--- src/rtl/serial_negate_sched.sv ---
// serial_negate_sched: round-robin two-requester front end for a bit-serial two's-complement negator.
// Define SNEG_OVF_FLAG_EN to add rsp_ovf, flagging the unrepresentable most-negative operand.
module serial_negate_sched #(
  parameter int WIDTH = 8
) (
  input  logic             t_clk,
  input  logic             r,
  input  logic             req0_valid,
  input  logic [WIDTH-1:0] req0_data,
  output logic             req0_ready,
  input  logic             req1_valid,
  input  logic [WIDTH-1:0] req1_data,
  output logic             req1_ready,
  output logic             rsp_valid,
  input  logic             rsp_ready,
  output logic [WIDTH-1:0] rsp_data,
  output logic             rsp_id,
  output logic             busy
`ifdef SNEG_OVF_FLAG_EN
  ,
  output logic             rsp_ovf
`endif
);

  localparam int CNT_W = $clog2(WIDTH + 1);

  typedef enum logic [1:0] {
    IDLE,
    SHIFT,
    DONE
  } state_e;

  state_e           state_q, state_d;
  logic [WIDTH-1:0] sreg_q, sreg_d;
  logic [WIDTH-1:0] res_q, res_d;
  logic [CNT_W-1:0] cnt_q, cnt_d;
  logic             seen_q, seen_d;
  logic             id_q, id_d;
  logic             rr_q, rr_d;
  logic             grant;
  logic             b;
  logic             last;
  logic             idle;

  // Single valid wins outright; a tie goes to the round-robin pointer.
  always_comb begin
    grant = rr_q;
    if (req0_valid && !req1_valid) begin
      grant = 1'b0;
    end else if (req1_valid && !req0_valid) begin
      grant = 1'b1;
    end
  end

  assign idle       = (state_q == IDLE) && !r;
  assign req0_ready = idle && req0_valid && !grant;
  assign req1_ready = idle && req1_valid && grant;

  assign b    = sreg_q[0];
  assign last = (cnt_q == CNT_W'(WIDTH - 1));

  always_comb begin
    state_d = state_q;
    sreg_d  = sreg_q;
    res_d   = res_q;
    cnt_d   = cnt_q;
    seen_d  = seen_q;
    id_d    = id_q;
    rr_d    = rr_q;
    unique case (state_q)
      IDLE: begin
        if (req0_ready || req1_ready) begin
          sreg_d  = req1_ready ? req1_data : req0_data;
          id_d    = req1_ready;
          rr_d    = !req1_ready;
          seen_d  = 1'b0;
          cnt_d   = '0;
          state_d = SHIFT;
        end
      end
      SHIFT: begin
        // Invert every bit above the lowest set bit.
        res_d  = {b ^ seen_q, res_q[WIDTH-1:1]};
        sreg_d = sreg_q >> 1;
        seen_d = seen_q | b;
        cnt_d  = cnt_q + CNT_W'(1);
        if (last) begin
          state_d = DONE;
        end
      end
      DONE: begin
        if (rsp_ready) begin
          state_d = IDLE;
        end
      end
      default: state_d = IDLE;
    endcase
  end

  always_ff @(posedge t_clk or posedge r) begin
    if (r) begin
      state_q <= IDLE;
      sreg_q  <= '0;
      res_q   <= '0;
      cnt_q   <= '0;
      seen_q  <= 1'b0;
      id_q    <= 1'b0;
      rr_q    <= 1'b0;
    end else begin
      state_q <= state_d;
      sreg_q  <= sreg_d;
      res_q   <= res_d;
      cnt_q   <= cnt_d;
      seen_q  <= seen_d;
      id_q    <= id_d;
      rr_q    <= rr_d;
    end
  end

  assign rsp_valid = (state_q == DONE);
  assign rsp_data  = res_q;
  assign rsp_id    = id_q;
  assign busy      = (state_q != IDLE);

`ifdef SNEG_OVF_FLAG_EN
  logic ovf_q, ovf_d;

  // Only a lone MSB set bit leaves seen_one clear until the final shift.
  always_comb begin
    ovf_d = ovf_q;
    if (state_q == IDLE && (req0_ready || req1_ready)) begin
      ovf_d = 1'b0;
    end else if (state_q == SHIFT && last) begin
      ovf_d = b && !seen_q;
    end
  end

  always_ff @(posedge t_clk or posedge r) begin
    if (r) begin
      ovf_q <= 1'b0;
    end else begin
      ovf_q <= ovf_d;
    end
  end

  assign rsp_ovf = ovf_q;
`endif

endmodule

--- config.mk ---
export PLATFORM = asap7
export DESIGN_NAME = serial_negate_sched
export DESIGN_NICKNAME = d
export VERILOG_FILES = /design/src/rtl/serial_negate_sched.sv
export SDC_FILE = /design/constraint.sdc
export NUM_CORES = 1
export LEC_CHECK = 0
export BUFFER_PORTS_ARGS = -buffer_cell BUFx2_ASAP7_75t_R
export CORE_ASPECT_RATIO = 2
export CORE_MARGIN = 3
export CORE_UTILIZATION = 45
export CORNER = BC
export CTS_CLUSTER_DIAMETER = 50
export DETAILED_ROUTE_END_ITERATION = 6
export GPL_TIMING_DRIVEN = 0
export PLACE_DENSITY = 0.74
export SETUP_SLACK_MARGIN = 30.0
export SLEW_MARGIN = 10
export SYNTH_ARGS = -nofsm -noshare
export SYNTH_HDL_FRONTEND = slang
export SYNTH_SLANG_ARGS = --single-unit
--- constraint.sdc ---
# times in ps, capacitances in fF
create_clock -name t_clk -period 225 [get_ports t_clk]
set_clock_uncertainty 5 [all_clocks]
set_input_delay 11.25 -clock t_clk [delete_from_list [all_inputs] [get_ports t_clk]]
set_output_delay 11.25 -clock t_clk [all_outputs]
set_load 2 [all_outputs]
Word level (Yosys, flattened, before mapping)
Cells that the tools add are included.
{"block": "op_classes", "n_reduce_logical": 19, "n_eq_ne": 6, "n_mux": 13, "bitwise": 2, "addsub": 1}
{"operator": "$mux 8", "count": 2}
{"operator": "$pmux 8 s2", "count": 1}
{"operator": "$pmux 4 s2", "count": 1}
{"operator": "$logic_and 1x1->1", "count": 7}
{"operator": "$mux 2", "count": 3}
{"operator": "$pmux 2 s3", "count": 1}
{"operator": "$logic_not 1->1", "count": 5}
{"operator": "$add 4x1->4 const B", "count": 1}
{"operator": "$eq 4x3->1 const B", "count": 1}
{"operator": "$mux 4", "count": 1}
{"operator": "$ne 2x1->1 const B", "count": 2}
{"operator": "$reduce_and 2->1", "count": 2}
{"operator": "$reduce_bool 2->1", "count": 2}
{"operator": "$mux 1", "count": 3}
{"operator": "$reduce_and 3->1", "count": 1}
{"operator": "$eq 2x1->1 const B", "count": 1}
{"operator": "$eq 2x2->1 const B", "count": 1}
{"operator": "$logic_not 2->1", "count": 1}
{"operator": "$ne 2x2->1 const B", "count": 1}
{"operator": "$pmux 1 s2", "count": 1}
{"operator": "$logic_or 1x1->1", "count": 1}
{"operator": "$or 1x1->1", "count": 1}
{"operator": "$xor 1x1->1", "count": 1}
{"block": "totals", "elab_cells": 48, "out_inout_bits": 13, "ff_bits": 25}

Depth between registers and ports, before layout
{"block": "logic_depth", "word_depth": 9, "ltp_mapped": 7, "mapped_depth_nobuf": 5}

Least setup slack after synthesis
No wires, ideal clock.
{"block": "synth_path", "kind": "input -> register", "start": "input r", "end": "register sreg_q[7]", "t_arrival_ps": 161.0, "setup_slack_ps": 44.1, "setup_ps": 14.9, "path_stages": 5, "path_buffers": 1, "path_cell_list": "INVx1 > AO21x2 > AND3x1 > BUFx3 > AO22x1"}
{"block": "synth_between", "elab_chain_cells": 7}
{"element": "start: declaration", "line": "7", "text": "input logic r,"}
{"element": "$logic_not 1->1 (no source line) *"}
{"element": "$logic_and 1x1->1 *", "line": "55", "text": "assign idle = (state_q == IDLE) && !r;"}
{"element": "$logic_and 1x1->1 (on tied branches) (2 in a row)", "line": "57, 56"}
{"element": "$mux 8 or $logic_or 1x1->1 (tied branches)", "line": "73, 72"}
{"element": "$mux 8 or $ne 2x1->1 (tied branches)"}
{"element": "$pmux 8 s2 or $reduce_and 2->1 (tied branches)"}
{"element": "end signal: assignment", "line": "111", "text": "sreg_q <= sreg_d;"}
{"element": "end: declaration", "line": "34", "text": "logic [WIDTH-1:0] sreg_q, sreg_d;"}
Every way passes the cells marked *; elsewhere a longest branch is shown, timed or not. The select of a mux whose other input is x is not followed.
A chain may end at the register's enable or synchronous reset.

Worst setup path in the final report
{"block": "layout_path", "start": "register state_q[1]", "end": "output req1_ready"}
{"block": "layout_between", "elab_chain_cells": 4}
{"element": "start: declaration", "line": "33", "text": "state_e state_q, state_d;"}
{"element": "start signal: assignment", "line": "110", "text": "state_q <= state_d;"}
{"element": "$logic_not 2->1", "line": "55"}
{"element": "$logic_and 1x1->1", "line": "55"}
{"element": "$logic_and 1x1->1 (2 in a row)", "line": "57", "text": "assign req1_ready = idle && req1_valid && grant;"}
{"element": "end: declaration", "line": "13", "text": "output logic req1_ready,"}
Every way passes these cells.

==> flow_metrics.py <==
metrics = {
    "logic_synthesis": {
        "synth_most_common_cell": "DFFASRHQNx1",
        "syn_area_sq_um": 20.1,
        "synth_area_leaders": "DFFASRHQNx1 (47%), AND3x1 (7.4%), AOI221x1 (7.1%)",
        "synthTopCellsByCount": "DFFASRHQNx1 (25), INVx1 (19), AND3x1 (17), OA21x2 (10), OR3x1 (8)",
        "synth-async-reset-ratio": 1.00,
        "yosys.cell_types.count": 29,
        "syn_inst": 131,
        "yosys.area.top_type_share": 0.472,
        "ys.flop_type": "DFFASRHQNx1",
        "ys_warn_count": 1,
        "syn-mean-instance-area_sq_um": 0.153,
        "ys_seq_area_frac": 0.472,
        "ys_seq_elements": 25,
        "synth_top_area_cell": "DFFASRHQNx1",
    },
    "global_route": {
        "top_usage_layer": "M3",
        "gr-usage-m3": 0.0732,
        "overflow": 0,
        "grt_max_degree": 30,
        "grt_use_m4": 0.0284,
        "grtUsagem2": 0.0569,
        "grt_usage": 0.0352,
        "grt_pass1_vias": 1567,
        "grt_pass1_wl_um": 761,
    },
    "setup_path": {
        "crit_path_end_kind": "primary output",
        "start_kind": "flop",
        "cp_num_buf_inv": 5,
        "crit_path_max_fanout": 3,
        "critPathSlowestCell": "DFFASRHQNx1",
        "cp_data_arrival_time_ps": 181,
        "required_ps": 209,
        "reg2reg_depth": 8,
        "slowest_delay_ps": 47,
        "r2r-start": "state_q[1]",
        "crit_chain": "BUFx6f > AND2x4 > INVx3 > OR4x1 > BUFx6f > INVx2 > BUFx3",
        "cp.depth": 7,
        "reg2reg_slack_ps": 36,
        "r2r-end": "sreg_q[7]",
        "crit_type": "reg -> out",
        "crit_top_cell": "BUFx6f",
        "critPathTopFamily": "buffers and inverters",
    },
    "drt": {
        "wl_per_cell_um": 1.67,
        "via_count": 1610,
        "wl_um": 487,
        "ant_nets": 0,
        "drtIter0Drc": 33,
        "remaining_drc_errors": 0,
        "firstDrtPassIters": 4,
        "vias_per_cell": 5.53,
    },
    "cells_and_area": {
        "nNetsFinal": 245,
        "syn_to_final_growth_pct": 40.6,
        "stdcell_area_sq_um": 28.2,
        "antennaDiodeCount": 0,
        "drive_above_1_share": 0.457,
    },
    "sta": {
        "slew_viol_final": 0,
        "setup_viol": 0,
        "worst_slack_ps": 28.2,
        "max_freq_mhz": 5080,
        "hold_violations": 0,
        "slew_headroom": 0.726,
        "fin_tns_setup_ps": 0,
        "rsz0062_at_grt": "yes",
        "min_period_over_period": 0.875,
        "min_period_ps": 197,
        "worst_slew_pin_slew_ps": 87.7,
    },
    "placed_design": {
        "placed_cell_area_sq_um": 25.4,
        "place_ws_ps": 14.0,
        "gp_congestion": 0.523,
        "dp_hpwl_um": 379,
        "numPortBuffers": 32,
    },
    "clock_tree": {
        "cts_tree": "done",
        "clock_latency_ps": 37,
        "cts_root_buf": "BUFx2",
        "cts-buffers-inserted": 3,
        "path_clk_slew_ps": 32,
        "clockBufferDepth": 2,
        "htree_levels": 1,
        "cts.sinks": 25,
    },
    "floorplan": {
        "ios": 34,
        "fp.dieH_um": 15.4,
        "dieArea_sq_um": 166,
        "rows": 34,
        "start_util": 0.471,
        "die_w_um": 10.7,
        "fp.coreArea_sq_um": 42.6,
    },
    "hold_path": {
        "hp-class": "in -> reg",
        "holdPathStages": 4,
        "hold_end": "sreg_q[3]",
        "hold_path_startpoint": "req1_valid",
    },
    "power": {
        "cellPowerDensity_nw_per_um2": 32500,
        "finalPower_uw": 916,
        "leakage_uw": 0.0136,
        "peakVddDrop_mv": 9.23,
    },
    "run_status": {
        "status": "finished clean",
    },
    "flow_run": {
        "maxCapViolCount": 0,
    },
}
-- registers in the layout (all words and copies together), names as in the netlist --
register / flops
seen_q: 1
state_q: 2
cnt_q: 4
rsp_data: 8
rsp_id: 1
sreg_q: 8
rr_q: 1
-- tightest hold or removal path, delay by kind of cell --
family / cells / cell delay, ps
AO/OA/AOI/OAI: 2 / 19
buffers and inverters: 1 / 17
AND/OR/NAND/NOR: 1 / 14
-- cell families (layout without fill, tap and decap cells) --
group / Yosys count / after routing / synth area share
AO/OA/AOI/OAI: 38 / 38 / 0.259
flip-flops: 25 / 25 / 0.472
other: 1 / 25 / 0.00218
AND/OR/NAND/NOR: 40 / 40 / 0.183
XOR/XNOR: 1 / 1 / 0.00799
buffers and inverters: 26 / 94 / 0.0749
-- metal layers --
metal,wire length [um],share of wire,vias up
M7,0,0,-
M3,251,0.52,80
M4,69,0.14,19
M5,21,0.043,0
M6,0,0,0
M1,-,-,624
M2,145,0.30,887
-- report_power, final --
part | total (uW) | switching [uW] | internal (uW) | leakage, uW
registers | 348 | 60.5 | 287 | 0.00296
logic | 494 | 242 | 252 | 0.0105
clock network | 74.4 | 53.0 | 21.4 | 0.000196
-- worst max-delay path by stage --
stage | from | to | slack, ps
finish | state_q[1] | req1_ready | 28
global route | state_q[1] | req1_ready | 21
CTS | state_q[1] | req1_ready | 28
detailed placement | r | sreg_q[7] | 14
global placement | r | sreg_q[7] | 14
floorplan | r | sreg_q[7] | 44
-- placed cells by master, fill, tap and decap left out, drive strengths merged --
master	Yosys	routed
AO21	3	3
AND5	1	1
OAI21	3	3
AO22	1	1
AOI221	7	7
OR4	2	2
OR2	1	1
AND2	6	6
OA211	3	3
NAND2	4	4
BUF	6	73
OA21	10	10
TIEHI	1	25
NOR2	1	1
DFFASRHQN	25	25
AO32	1	1
OR3	8	8
XOR2	1	1
AND3	17	17
OAI22	2	2
OA31	1	1
INV	20	21
AOI22	7	7
-- metrics by stage --
stage                util  instances  hold WS, ps
CTS                 0.658        289         1.94
floorplan               -        155         11.6
finish              0.661        291         2.93
detailed placement  0.596        255         24.3
global route        0.661        291         1.14
global placement    0.596        255         24.5
-- final cells by class --
type | instances | area, sq um
tie | 25 | 1.09
clock buffer | 3 | 0.219
buffer | 6 | 0.598
tap | 68 | 1.98
timing repair buffer | 64 | 4.75
inverter | 20 | 0.948
sequential | 25 | 9.48
fill | 239 | 14.4
clock inverter | 1 | 0.0875
multi-input combinational | 79 | 9.04
-- repair_timing --
| item | 4_1_cts | 5_1_grt |
|---|---|---|
| hold endpoints to repair | 11 | 25 |
| setup buffers | 5 | 0 |
| endpoints found under the setup margin | 2 | 2 |
| pin swaps | 1 | 0 |
| gates resized for setup | 3 | 1 |
| gates cloned | 0 | 0 |
| hold buffers | 25 | 2 |
Power figures use the tool's default switching activity.
